### src/rtl/vram_pkg.sv
// rtl/vram_pkg.sv - framebuffer geometry constants and arbiter state encoding
package vram_pkg;
  localparam int VRAM_WIDTH  = 160;
  localparam int VRAM_HEIGHT = 90;
  localparam int VRAM_SIZE   = VRAM_WIDTH * VRAM_HEIGHT;
  localparam int VRAM_ADDR_W = 14;
  localparam int VRAM_DATA_W = 24;

  typedef enum logic {
    ST_IDLE  = 1'b0,
    ST_BURST = 1'b1
  } arb_state_e;
endpackage

### src/rtl/vram_wr_arbiter_if.sv
// rtl/vram_wr_arbiter_if.sv - requester beat bus and registered VRAM write port
interface vram_wr_arbiter_if
  import vram_pkg::*;
#(
  parameter int NUM_REQ = 3,
  parameter int ADDR_W  = VRAM_ADDR_W,
  parameter int DATA_W  = VRAM_DATA_W
);
  logic [NUM_REQ-1:0]        req_valid;
  logic [NUM_REQ-1:0]        req_last;
  logic [NUM_REQ*ADDR_W-1:0] req_addr;
  logic [NUM_REQ*DATA_W-1:0] req_data;
  logic [NUM_REQ-1:0]        req_ready;
  logic                      vram_we;
  logic [ADDR_W-1:0]         vram_addr;
  logic [DATA_W-1:0]         vram_wdata;

  modport master (
    output req_valid, req_last, req_addr, req_data,
    input  req_ready, vram_we, vram_addr, vram_wdata
  );

  modport slave (
    input  req_valid, req_last, req_addr, req_data,
    output req_ready, vram_we, vram_addr, vram_wdata
  );
endinterface

### src/rtl/vram_wr_arbiter_rr_pick.sv
// rtl/vram_wr_arbiter_rr_pick.sv - combinational round-robin picker
// Returns the first set request found scanning ptr, ptr+1, ... mod NUM_REQ.
module rr_pick #(
  parameter  int NUM_REQ = 3,
  localparam int IDX_W   = $clog2(NUM_REQ)
) (
  input  logic [NUM_REQ-1:0] req,
  input  logic [IDX_W-1:0]   ptr,
  output logic               any,
  output logic [IDX_W-1:0]   idx
);
  always_comb begin
    any = |req;
    idx = '0;
    // Scan from the farthest slot back to ptr so the nearest one wins.
    for (int k = NUM_REQ - 1; k >= 0; k--) begin
      if (req[(int'(ptr) + k) % NUM_REQ]) begin
        idx = IDX_W'((int'(ptr) + k) % NUM_REQ);
      end
    end
  end
endmodule

### src/rtl/vram_wr_arbiter.sv
// rtl/vram_wr_arbiter.sv - round-robin burst arbiter for the single VRAM write port
// Optional macro VRAM_ARB_VBLANK_GATE_EN: new grants only while vblank=1.
module vram_wr_arbiter #(
  parameter  int NUM_REQ   = 3,
  parameter  int ADDR_W    = vram_pkg::VRAM_ADDR_W,
  parameter  int DATA_W    = vram_pkg::VRAM_DATA_W,
  parameter  int VRAM_SIZE = vram_pkg::VRAM_SIZE,
  parameter  int MAX_BURST = 16,
  localparam int IDX_W     = $clog2(NUM_REQ),
  localparam int CNT_W     = $clog2(MAX_BURST + 1)
) (
  input  logic                clk,
  input  logic                rst,
  vram_wr_arbiter_if.slave    bus,
  input  logic                vblank,
  output logic [IDX_W-1:0]    grant_id,
  output logic                busy,
  output logic [15:0]         oob_cnt
);
  import vram_pkg::*;

  localparam logic [ADDR_W:0] SIZE_LIM = (ADDR_W + 1)'(VRAM_SIZE);

  arb_state_e        state_q, state_d;
  logic [IDX_W-1:0]  grant_id_q, grant_id_d;
  logic [IDX_W-1:0]  rr_ptr_q, rr_ptr_d;
  logic [CNT_W-1:0]  beat_cnt_q, beat_cnt_d, beat_inc;
  logic              we_q, we_d;
  logic [ADDR_W-1:0] addr_q, addr_d;
  logic [DATA_W-1:0] wdata_q, wdata_d;
  logic [15:0]       oob_q, oob_d;

  logic              gate_open;
  logic              pick_any;
  logic [IDX_W-1:0]  pick_idx;
  logic              sel_valid, sel_last, in_range, rel_burst;
  logic [ADDR_W-1:0] sel_addr;
  logic [DATA_W-1:0] sel_data;

`ifdef VRAM_ARB_VBLANK_GATE_EN
  assign gate_open = vblank;
`else
  logic unused_vblank;
  assign unused_vblank = vblank;
  assign gate_open     = 1'b1;
`endif

  rr_pick #(.NUM_REQ(NUM_REQ)) u_pick (
    .req (bus.req_valid),
    .ptr (rr_ptr_q),
    .any (pick_any),
    .idx (pick_idx)
  );

  assign sel_valid = bus.req_valid[grant_id_q];
  assign sel_last  = bus.req_last[grant_id_q];
  assign sel_addr  = bus.req_addr[int'(grant_id_q) * ADDR_W +: ADDR_W];
  assign sel_data  = bus.req_data[int'(grant_id_q) * DATA_W +: DATA_W];
  assign in_range  = ({1'b0, sel_addr} < SIZE_LIM);
  assign beat_inc  = beat_cnt_q + CNT_W'(1);

  always_comb begin
    state_d       = state_q;
    grant_id_d    = grant_id_q;
    rr_ptr_d      = rr_ptr_q;
    beat_cnt_d    = beat_cnt_q;
    we_d          = 1'b0;
    addr_d        = addr_q;
    wdata_d       = wdata_q;
    oob_d         = oob_q;
    rel_burst     = 1'b0;
    bus.req_ready = '0;

    case (state_q)
      ST_IDLE: begin
        if (gate_open && pick_any) begin
          grant_id_d = pick_idx;
          beat_cnt_d = '0;
          state_d    = ST_BURST;
        end
      end
      ST_BURST: begin
        bus.req_ready[grant_id_q] = 1'b1;
        if (sel_valid) begin
          beat_cnt_d = beat_inc;
          if (in_range) begin
            we_d    = 1'b1;
            addr_d  = sel_addr;
            wdata_d = sel_data;
          end else if (oob_q != 16'hFFFF) begin
            oob_d = oob_q + 16'd1;
          end
        end
        // A requester dropping valid mid-burst gives the port up immediately.
        rel_burst = !sel_valid || sel_last || (beat_inc == CNT_W'(MAX_BURST));
        if (rel_burst) begin
          state_d  = ST_IDLE;
          rr_ptr_d = (grant_id_q == IDX_W'(NUM_REQ - 1)) ? '0 : grant_id_q + IDX_W'(1);
        end
      end
      default: state_d = ST_IDLE;
    endcase
  end

  always_ff @(posedge clk) begin
    if (rst) begin
      state_q    <= ST_IDLE;
      grant_id_q <= '0;
      rr_ptr_q   <= '0;
      beat_cnt_q <= '0;
      we_q       <= 1'b0;
      addr_q     <= '0;
      wdata_q    <= '0;
      oob_q      <= '0;
    end else begin
      state_q    <= state_d;
      grant_id_q <= grant_id_d;
      rr_ptr_q   <= rr_ptr_d;
      beat_cnt_q <= beat_cnt_d;
      we_q       <= we_d;
      addr_q     <= addr_d;
      wdata_q    <= wdata_d;
      oob_q      <= oob_d;
    end
  end

  assign bus.vram_we    = we_q;
  assign bus.vram_addr  = addr_q;
  assign bus.vram_wdata = wdata_q;
  assign grant_id       = grant_id_q;
  assign busy           = (state_q == ST_BURST);
  assign oob_cnt        = oob_q;
endmodule

### src/flat_wrapper.sv
// flat-port wrapper written by rule: the top's interface ports become plain ports
module vram_wr_arbiter_flat import vram_pkg::*;
#(
  parameter  int NUM_REQ   = 3,
  parameter  int ADDR_W    = vram_pkg::VRAM_ADDR_W,
  parameter  int DATA_W    = vram_pkg::VRAM_DATA_W,
  parameter  int VRAM_SIZE = vram_pkg::VRAM_SIZE,
  parameter  int MAX_BURST = 16,
  localparam int IDX_W     = $clog2(NUM_REQ),
  localparam int CNT_W     = $clog2(MAX_BURST + 1)
)
  (clk, rst, vblank, grant_id, busy, oob_cnt, bus_req_valid, bus_req_last, bus_req_addr, bus_req_data, bus_req_ready, bus_vram_we, bus_vram_addr, bus_vram_wdata);
  vram_wr_arbiter_if #(.NUM_REQ(NUM_REQ), .ADDR_W(ADDR_W), .DATA_W(DATA_W)) bus_i ();
  input  logic clk;
  input  logic rst;
  input  logic vblank;
  output logic [IDX_W-1:0] grant_id;
  output logic busy;
  output logic [15:0] oob_cnt;
  input wire logic [$bits(bus_i.req_valid)-1:0] bus_req_valid;
  input wire logic [$bits(bus_i.req_last)-1:0] bus_req_last;
  input wire logic [$bits(bus_i.req_addr)-1:0] bus_req_addr;
  input wire logic [$bits(bus_i.req_data)-1:0] bus_req_data;
  output wire logic [$bits(bus_i.req_ready)-1:0] bus_req_ready;
  output wire logic [$bits(bus_i.vram_we)-1:0] bus_vram_we;
  output wire logic [$bits(bus_i.vram_addr)-1:0] bus_vram_addr;
  output wire logic [$bits(bus_i.vram_wdata)-1:0] bus_vram_wdata;
  assign bus_i.req_valid = bus_req_valid;
  assign bus_i.req_last = bus_req_last;
  assign bus_i.req_addr = bus_req_addr;
  assign bus_i.req_data = bus_req_data;
  assign bus_req_ready = bus_i.req_ready;
  assign bus_vram_we = bus_i.vram_we;
  assign bus_vram_addr = bus_i.vram_addr;
  assign bus_vram_wdata = bus_i.vram_wdata;
  vram_wr_arbiter #(.NUM_REQ(NUM_REQ), .ADDR_W(ADDR_W), .DATA_W(DATA_W), .VRAM_SIZE(VRAM_SIZE), .MAX_BURST(MAX_BURST)) u_core (.clk(clk), .rst(rst), .bus(bus_i), .vblank(vblank), .grant_id(grant_id), .busy(busy), .oob_cnt(oob_cnt));
endmodule
### config.mk
export PLATFORM = ihp-sg13g2
export DESIGN_NAME = vram_wr_arbiter_flat
export DESIGN_NICKNAME = d
export VERILOG_FILES = /design/src/rtl/vram_pkg.sv /design/src/rtl/vram_wr_arbiter_if.sv /design/src/rtl/vram_wr_arbiter_rr_pick.sv /design/src/rtl/vram_wr_arbiter.sv /design/src/flat_wrapper.sv
export SDC_FILE = /design/constraint.sdc
export NUM_CORES = 1
export LEC_CHECK = 0
export BUFFER_PORTS_ARGS = -buffer_cell sg13g2_buf_2
export CORE_ASPECT_RATIO = 1.2
export CORE_MARGIN = 20
export CORE_UTILIZATION = 30
export CTS_CLUSTER_SIZE = 5
export DETAILED_ROUTE_END_ITERATION = 8
export GPL_ROUTABILITY_DRIVEN = 0
export GPL_TIMING_DRIVEN = 0
export PLACE_DENSITY = 0.59
export SLEW_MARGIN = 30
export SYNTH_ARGS = -nofsm -noshare
export SYNTH_HDL_FRONTEND = slang
export SYNTH_SLANG_ARGS = --single-unit
### constraint.sdc
create_clock -name clk -period 2.9 [get_ports clk]
set_input_delay 0.725 -clock clk [delete_from_list [all_inputs] [get_ports clk]]
set_output_delay 0.725 -clock clk [all_outputs]
set_load 0.05 [all_outputs]
### ihp-sg13g2_excerpts/config.mk
# From ihp-sg13g2/config.mk (excerpt)
# A value set with ?= is a default, which the design's own settings replace.
export DONT_USE_CELLS += \
sg13g2_lgcp_1 \
sg13g2_sighold \
sg13g2_slgcp_1 \
sg13g2_dfrbp_2
export IO_PLACER_V ?= Metal2
export IO_PLACER_H ?= Metal3
export MIN_ROUTING_LAYER    ?= Metal2
export MAX_ROUTING_LAYER    ?= Metal5
### ihp-sg13g2_excerpts/tech.lef
# From ihp-sg13g2/lef/sg13g2_tech.lef (excerpt)
LAYER Metal1
  TYPE ROUTING ;
  DIRECTION HORIZONTAL ;
  PITCH 0.42 ;
  WIDTH 0.16 ;
END Metal1
LAYER Metal2
  TYPE ROUTING ;
  DIRECTION VERTICAL ;
  PITCH 0.48 ;
  WIDTH 0.20 ;
END Metal2
LAYER Metal3
  TYPE ROUTING ;
  DIRECTION HORIZONTAL ;
  PITCH 0.42 ;
  WIDTH 0.20 ;
END Metal3
LAYER Metal4
  TYPE ROUTING ;
  DIRECTION VERTICAL ;
  PITCH 0.48 ;
  WIDTH 0.20 ;
END Metal4
LAYER Metal5
  TYPE ROUTING ;
  DIRECTION HORIZONTAL ;
  PITCH 0.42 ;
  WIDTH 0.20 ;
END Metal5
# From ihp-sg13g2/lef/sg13g2_stdcell.lef (excerpt)
SITE CoreSite
  CLASS CORE ;
  SIZE 0.48 BY 3.78 ;
END CoreSite
### ihp-sg13g2_excerpts/setRC.tcl
# From ihp-sg13g2/setRC.tcl (excerpt)
# kohm/um and pF/um, for estimates until the routed wires are extracted.
set_layer_rc -layer Metal2 -resistance 2.53519E-03 -capacitance 1.69121E-04
set_layer_rc -layer Metal3 -resistance 1.54329E-03 -capacitance 1.82832E-04
set_layer_rc -layer Metal4 -resistance 6.31424E-04 -capacitance 1.66454E-04
set_layer_rc -layer Metal5 -resistance 6.84051E-04 -capacitance 8.57431E-05
set_wire_rc -signal -resistance 2.07259E-03 -capacitance 1.73072E-04
set_wire_rc -clock -resistance 2.48603E-03 -capacitance 1.44812E-04
### ihp-sg13g2_excerpts/cells.lib
/* An excerpt, not the whole library; the values are those that the flow read. It holds, for a
   selection of cell families, the type with the most total area after synthesis. Some cells of the
   worst setup path after layout are included. Some of that path's arcs have their delay table, with
   only the index points near the path's slews and loads. Further tables are examples, with their
   first few index points only. Everything else is left out. */
/* ihp-sg13g2/lib/sg13g2_stdcell_typ_1p20V_25C.lib */
library (sg13g2_stdcell_typ_1p20V_25C) {
  delay_model : table_lookup;
  capacitive_load_unit (1,pf);
  leakage_power_unit : "1pW";
  time_unit : "1ns";
  voltage_unit : "1V";
  nom_temperature : 25;
  nom_voltage : 1.2;
  operating_conditions (sg13g2_stdcell_typ_1p20V_25C) {
    process : 1;
    temperature : 25;
    voltage : 1.2;
  }
  lu_table_template (TIMING_DELAY_7x7ds1) {
    variable_1 : input_net_transition;
    variable_2 : total_output_net_capacitance;
  }
  power_lut_template (passive_POWER_7x1ds1) {
    variable_1 : input_transition_time;
  }
  cell (sg13g2_a221oi_1) {
    area : 14.5152;
    cell_leakage_power : 157.856;
    pin (Y) {
      direction : "output";
      function : "!((A1*A2)+(B1*B2)+C1)";
    }
    pin (A1) {
      direction : "input";
      capacitance : 0.00296655;
      rise_capacitance : 0.00294125;
      fall_capacitance : 0.00299185;
    }
    pin (A2) {
      direction : "input";
      capacitance : 0.00300247;
      rise_capacitance : 0.00305076;
      fall_capacitance : 0.00295419;
    }
    pin (B1) {
      direction : "input";
      capacitance : 0.00292453;
      rise_capacitance : 0.00291621;
      fall_capacitance : 0.00293285;
    }
    pin (B2) {
      direction : "input";
      capacitance : 0.00302059;
      rise_capacitance : 0.00308525;
      fall_capacitance : 0.00295594;
    }
    pin (C1) {
      direction : "input";
      capacitance : 0.0028559;
      rise_capacitance : 0.00293337;
      fall_capacitance : 0.00277843;
    }
  }
  cell (sg13g2_and3_1) {
    area : 12.7008;
    pin (X) {
      direction : "output";
      function : "(A*B*C)";
      timing () {
        related_pin : "B";
        timing_sense : positive_unate;
        timing_type : combinational;
        cell_rise (TIMING_DELAY_7x7ds1) {
          index_1 ("0.174, 0.3294");
          index_2 ("0.001, 0.0234");
          values ( \
            "0.152556, 0.230409", \
            "0.186527, 0.267492" \
          );
        }
      }
    }
    pin (A) {
      direction : "input";
      capacitance : 0.00253572;
      rise_capacitance : 0.0025286;
      fall_capacitance : 0.00254283;
    }
    pin (B) {
      direction : "input";
      capacitance : 0.00251441;
      rise_capacitance : 0.00255653;
      fall_capacitance : 0.00247229;
    }
    pin (C) {
      direction : "input";
      capacitance : 0.00252248;
      rise_capacitance : 0.00257661;
      fall_capacitance : 0.00246835;
    }
  }
  cell (sg13g2_buf_1) {
    area : 7.2576;
    pin (X) {
      direction : "output";
      function : "A";
      timing () {
        related_pin : "A";
        timing_sense : positive_unate;
        timing_type : combinational;
        cell_rise (TIMING_DELAY_7x7ds1) {
          index_1 ("0.0186, 0.0966");
          index_2 ("0.001, 0.0234, 0.039, 0.0648");
          values ( \
            "0.0497009, 0.115315, 0.158891, 0.230819", \
            "0.0829743, 0.149228, 0.192875, 0.26469" \
          );
        }
      }
    }
    pin (A) {
      direction : "input";
      capacitance : 0.00226339;
      rise_capacitance : 0.00229273;
      fall_capacitance : 0.00223405;
    }
  }
  cell (sg13g2_buf_16) {
    area : 45.36;
    pin (X) {
      direction : "output";
      function : "A";
      timing () {
        related_pin : "A";
        timing_sense : positive_unate;
        timing_type : combinational;
        cell_rise (TIMING_DELAY_7x7ds1) {
          index_1 ("0.0186, 0.0966, 0.174, 0.3294");
          index_2 ("0.001, 0.3744, 0.624");
          values ( \
            "0.0559696, 0.129942, 0.174003", \
            "0.09361, 0.168776, 0.212744", \
            "0.118026, 0.195208, 0.238981", \
            "0.153532, 0.234971, 0.278392" \
          );
        }
      }
    }
    pin (A) {
      direction : "input";
      capacitance : 0.0170499;
      rise_capacitance : 0.0173358;
      fall_capacitance : 0.016764;
    }
  }
  cell (sg13g2_buf_2) {
    area : 9.072;
    pin (X) {
      direction : "output";
      function : "A";
      timing () {
        related_pin : "A";
        timing_sense : positive_unate;
        timing_type : combinational;
        cell_rise (TIMING_DELAY_7x7ds1) {
          index_1 ("0.0186, 0.0966, 0.174");
          index_2 ("0.0468, 0.078");
          values ( \
            "0.126202, 0.169967", \
            "0.164723, 0.20844", \
            "0.190429, 0.234213" \
          );
        }
      }
    }
    pin (A) {
      direction : "input";
      capacitance : 0.00261926;
      rise_capacitance : 0.002663;
      fall_capacitance : 0.00257552;
    }
  }
  cell (sg13g2_buf_8) {
    area : 23.5872;
    pin (X) {
      direction : "output";
      function : "A";
      timing () {
        related_pin : "A";
        timing_sense : positive_unate;
        timing_type : combinational;
        cell_rise (TIMING_DELAY_7x7ds1) {
          index_1 ("0.0966, 0.174, 0.3294, 0.6408");
          index_2 ("0.001, 0.1872, 0.312");
          values ( \
            "0.0936785, 0.167695, 0.211413", \
            "0.118276, 0.194256, 0.23788", \
            "0.153844, 0.234287, 0.277558", \
            "0.202884, 0.292883, 0.335451" \
          );
        }
      }
    }
    pin (A) {
      direction : "input";
      capacitance : 0.00856578;
      rise_capacitance : 0.00870885;
      fall_capacitance : 0.00842272;
    }
  }
  cell (sg13g2_dfrbpq_1) {
    area : 48.9888;
    cell_leakage_power : 510.516;
    pin (Q) {
      direction : "output";
      function : "IQ";
      timing () {
        related_pin : "CLK";
        timing_sense : non_unate;
        timing_type : rising_edge;
        cell_rise (TIMING_DELAY_7x7ds1) {
          index_1 ("0.0186, 0.0966, 0.174");
          index_2 ("0.001, 0.0234, 0.039");
          values ( \
            "0.156312, 0.221556, 0.264872", \
            "0.193883, 0.259702, 0.303134", \
            "0.219552, 0.28525, 0.328671" \
          );
        }
      }
    }
    pin (CLK) {
      direction : "input";
      capacitance : 0.00276968;
      rise_capacitance : 0.00296935;
      fall_capacitance : 0.00253673;
      internal_power () {
        rise_power (passive_POWER_7x1ds1) {
          index_1 ("0.0186, 0.0966, 0.174");
          values ( \
            "0.0110468, 0.0106605, 0.0106869" \
          );
        }
      }
    }
    pin (D) {
      direction : "input";
      capacitance : 0.00141962;
      rise_capacitance : 0.00140953;
      fall_capacitance : 0.00142972;
    }
    pin (RESET_B) {
      direction : "input";
      capacitance : 0.00508666;
      rise_capacitance : 0.00509659;
      fall_capacitance : 0.00507838;
    }
    ff (IQ,IQN) {
      clear : "RESET_B'";
      clocked_on : "CLK";
      next_state : "D";
    }
  }
  cell (sg13g2_mux2_1) {
    area : 18.144;
    cell_leakage_power : 246.339;
    pin (X) {
      direction : "output";
      function : "(!S*A0)+(S*A1)";
    }
    pin (A0) {
      direction : "input";
      capacitance : 0.00278055;
      rise_capacitance : 0.00282301;
      fall_capacitance : 0.00273808;
    }
    pin (A1) {
      direction : "input";
      capacitance : 0.00288461;
      rise_capacitance : 0.0029269;
      fall_capacitance : 0.00284232;
    }
    pin (S) {
      direction : "input";
      capacitance : 0.00505031;
      rise_capacitance : 0.00509659;
      fall_capacitance : 0.00500403;
    }
  }
}
==> Cells and area after synthesis, for the excerpt's cell types <==
{ "synth_cells_by_type": {"columns": ["cell_type", "count", "area_um2"], "rows": [
  ["dfrbpq_1", 65, 3184.3],
  ["mux2_1", 49, 889.1],
  ["a221oi_1", 34, 493.5],
  ["buf_8", 12, 283.0],
  ["buf_1", 19, 137.9],
  ["buf_2", 9, 81.6],
  ["and3_1", 6, 76.2],
  ["buf_16", 1, 45.4],
  ["other types (22)", 217, 2066.2],
  ["total", 412, 7257.2]
]} }

==> Slew, load and delay along the final worst setup path <==
Loads are pin plus wire capacitance. Wire resistance can move a delay away from a plain table lookup.
{ "layout_launch": {"kind": "reg2out", "launch_clk_at_ns": 0.2925} }
{ "layout_arcs": {"columns": ["cell_type", "pins", "edge_in_out", "wire_delay_in_ns", "input_transition_ns", "load_pF", "cell_delay_ns", "t_out_ns"], "rows": [
  ["dfrbpq_1", "CLK -> Q", "rise -> rise", 0.0000, 0.0281, 0.0287, 0.2407, 0.5332],
  ["buf_16", "A -> X", "rise -> rise", 0.0003, 0.1220, 0.0245, 0.1063, 0.6398],
  ["buf_1", "A -> X", "rise -> rise", 0.0002, 0.0249, 0.0616, 0.2234, 0.8633],
  ["buf_8", "A -> X", "rise -> rise", 0.0010, 0.2548, 0.0249, 0.1468, 1.0111],
  ["buf_1", "A -> X", "rise -> rise", 0.0002, 0.0363, 0.0204, 0.1141, 1.1254],
  ["buf_1", "A -> X", "rise -> rise", 0.0001, 0.0905, 0.0519, 0.2257, 1.3512],
  ["and3_1", "B -> X", "rise -> rise", 0.0004, 0.2157, 0.0054, 0.1770, 1.5285],
  ["buf_2", "A -> X", "rise -> rise", 0.0001, 0.0439, 0.0590, 0.1547, 1.6832]
]} }
{ "layout_path_end": {"t_arrival_ns": 1.6852, "required_ns": 2.1750, "slack_ns": 0.4898} }

==> metrics.md <==
| Metric | Value |
|---|---|
| Final setup vio count | `0` |
| Total GRT Usage | `7.360%` |
| Sw Ratio | `21.02%` |
| WL final | `~21,000 µm` |
| Fin crit share | `slightly above 80%` |
| Antenna cells | `0` |
| Worst slew margin | `between 80% and 90%` |
| Row Count | `44` |
| CTS tree | `built` |
| CTS-repair resized insts | `0` |
| Tap Count | `0` |
| DRC | `0` |
| Clock share of power | `40.6%` |
| Outcome | `complete, but fails checks` |
| Core Region | `23,550 µm²` |
| Pin count of the biggest net entering global routing | `17` |
| WHS Endpoint | `u_core.bus.vram_wdata[9]` |
| Library cells used by synthesis | `30` |
| Pleak | `886.9 nW` |
| IO buf count | `181` |
| CTS Sinks | `65` |
| Nets | `832` |
| FF-to-FF End | `u_core.bus.vram_wdata[13]` |
| Cell Pwr Density | `280.5 nW/µm²` |
| Die area | `38,290 µm²` |
| Final hold vios | `0` |
| R2R cell count | `15` |
| P_sw | `0.0006152 W` |
| Worst reg2reg setup slack | `0.50 ns` |
| Comb power frac | `about 15%` |
| Setup crit start kind | `flip-flop` |
| Mapped cell area | `about 7300 µm²` |
| Hold path cells | `2` |
| First-pass GRT wire length | `31,150 µm` |
| Hold_buf cts | `0` |
| Max Slew Vio Count | `0` |
| Post-CTS Setup Bufs | `0` |
| Initial antenna violation count | `0` |
| Crit Path Category | `reg2out` |
| Layout cell share with drive strength beyond 1 | `a little under a third` |
| Post-route ant nets | `0` |
| Post-synthesis sequential area ratio | `a little over two fifths` |
| Post-Route Setup TNS | `0 ns` |
| CP max FO | `8` |
| Synth Register Bits | `65` |
| H-Tree Depth | `4` |
| WL/cell | `29.20 µm` |
| DR vias | `4,045` |
| Post-synthesis cell count | `between 400 and 500` |
| Vias in the first global route | `4,185` |
| Worst Hold Class | `reg2reg` |
| Required @ worst endpoint | `between 2 and 2.5 ns` |
| Fin crit period | `2.410 ns` |
| Syn avg cell area | `17.62 µm²` |
| Die Wd | `roughly 180 µm` |
| Reg2reg start | `u_core.grant_id[1]` |
| Failing checks | `fanout limit` |
| Die extent in y | `210.4 µm` |
| Synthesis-to-finish area growth | `43.77%` |
| Crit path arrival time | `approximately 1.7 ns` |
| CTS root buf | `buf_8` |
| Max frequency | `414.9 MHz` |
| I/O pin cnt | `~180` |
| Max-fanout violation count | `1` |
| Clock transition at the registers of the reported paths | `0.03 ns` |
| First DRT Iteration DRCs | `192` |
| Clock buffer depth | `2` |
| GRT Residual Overflow | `0` |
| Vias per inst | `5.602` |
| Num CTS Buffers | `17` |
| Hold Startpoint | `u_core.bus.vram_wdata[9]` |
| Skew-Pair Late Insertion Delay | `approximately 0.30 ns` |
| Initial Util | `30.82%` |
| PnR worst setup slack | `between 0.4 and 0.5 ns` |
| Int Pwr | `between 0.002 and 0.0025 W` |
| Ys Warns | `1` |
| Max-cap violations | `0` |
| Pre-CTS setup slack | `between 0.4 and 0.5 ns` |
| Final Skew | `0.01471 ns` |
| Pre-antenna DRT Iters | `4` |
| Max IR drop VDD | `10,430 µV` |
| HPWL Detailed | `about 18,000 µm` |
| Sequential power share | `between 40% and 50%` |
| Worst slew pin tran | `0.2548 ns` |
| Hold WS | `slightly above 0.3 ns` |
| RSZ-0062 raised after global routing | `false` |
| Crit end category | `output pin` |
-- worst max path at each step --
stage	start	endpoint	slack, ns	cells after the start
after CTS	u_core.grant_id[1]	bus_req_ready[2]	0.46	7
after detailed placement	bus_req_valid[0]	u_core.bus.vram_wdata[19]	0.49	13
after floorplan	u_core.grant_id[0]	bus_req_ready[1]	0.91	5
after global placement	bus_req_valid[0]	u_core.oob_cnt[10]	0.93	9
after global routing	u_core.grant_id[1]	u_core.bus.vram_wdata[16]	0.33	15
final	u_core.grant_id[1]	bus_req_ready[2]	0.49	7
-- per-stage QoR --
| stage | instances | power [W] | area [µm²] | utilization, % |
|---|---|---|---|---|
| 4_1_cts | 722 | 0.002945 | 10430 | 44.31 |
| 3_5_place_dp | 690 | 0.001750 | 9604 | 40.78 |
| 3_3_place_gp | 657 | 0.001729 | 9364 | 39.76 |
| 6_report | 722 | 0.002927 | 10430 | 44.31 |
| 2_1_floorplan | 476 | 0.001585 | 7722 | - |
| 5_1_grt | 722 | 0.003027 | 10430 | 44.31 |
-- flip-flops by register name, indices dropped and copies added (netlist names) --
signal and count:
u_core.beat_cnt_q 5, u_core.bus.vram_we 1, u_core.bus.vram_addr 14, u_core.grant_id 2, u_core.bus.vram_wdata 24, u_core.rr_ptr_q 2, u_core.busy 1, u_core.oob_cnt 16
-- worst max-delay path, cell delays in order, from the launching register on --
cell	delay, ns
dfrbpq_1	0.24
buf_16	0.11
buf_1	0.22
buf_8	0.15
buf_1	0.11
buf_1	0.23
and3_1	0.18
buf_2	0.15
-- cell usage after synthesis --
cell	count	share of area (%)
buf_16	1	0.63
nor3_2	2	0.45
nor2b_2	1	0.18
inv_1	7	0.53
a21oi_1	18	2.3
nand4_1	11	1.7
tiehi	1	0.10
mux2_1	49	12
nand3b_1	2	0.35
nand2b_1	2	0.25
and3_1	6	1.1
a221oi_1	34	6.8
and4_1	9	1.8
nor2b_1	53	6.6
nand3_1	4	0.50
nor3_1	44	5.5
nand2_1	7	0.70
nor2_1	14	1.4
buf_2	9	1.1
xor2_1	2	0.40
dfrbpq_1	65	44
buf_8	12	3.9
buf_1	19	1.9
a22oi_1	11	1.6
inv_2	1	0.10
and4_2	1	0.23
a21o_1	2	0.35
or3_1	7	1.2
and2_1	6	0.75
o21ai_1	12	1.5
-- placed cells by master (no fill, tap or decap), types with 18 or more instances in the layout --
cell type,count
nor2b_1,53
tiehi,65
buf_2,190
buf_1,52
a21oi_1,18
nor3_1,44
inv_1,22
dfrbpq_1,65
a221oi_1,34
mux2_1,49
-- power groups by stage --
stage                     sequential [W]  clock [W]  combinational (W)
after floorplan                  0.00139          0           0.000191
after global placement           0.00131          0           0.000418
after detailed placement         0.00131          0           0.000436
after CTS                        0.00130    0.00120           0.000438
after global routing             0.00131    0.00125           0.000470
final                            0.00130    0.00119           0.000437
-- layout make-up --
cell class,count,area [µm²]
Sequential cell,65,3184
Buffer,41,547.9
Clock inverter,15,81.65
Inverter,8,45.36
Fill cell,1455,13120
Timing Repair Buffer,214,1882
Tie cell,65,471.7
Multi-Input combinational cell,297,3473
Clock buffer,17,749.3
-- cells by family after synthesis --
family                    after synthesis  synth area share, %
DFF                                    65                43.88
muxes                                  49                12.25
and+or+nand+nor                       169                22.65
xor gates and xnor gates                2               0.4000
other                                   1               0.1000
AOI/OAI and AO/OA                      77                12.54
buffers and inverters                  49                8.175
-- metal layers --
metal | global-route usage (%) | vias up | routed length (µm)
Metal3 | 11.76 | 70 | 9600
Metal1 | - | 2130 | -
Metal4 | 0 | 0 | 308
Metal5 | 0 | - | 0
Metal2 | 18.43 | 1845 | 11170
(Power assumes the default switching activity.)
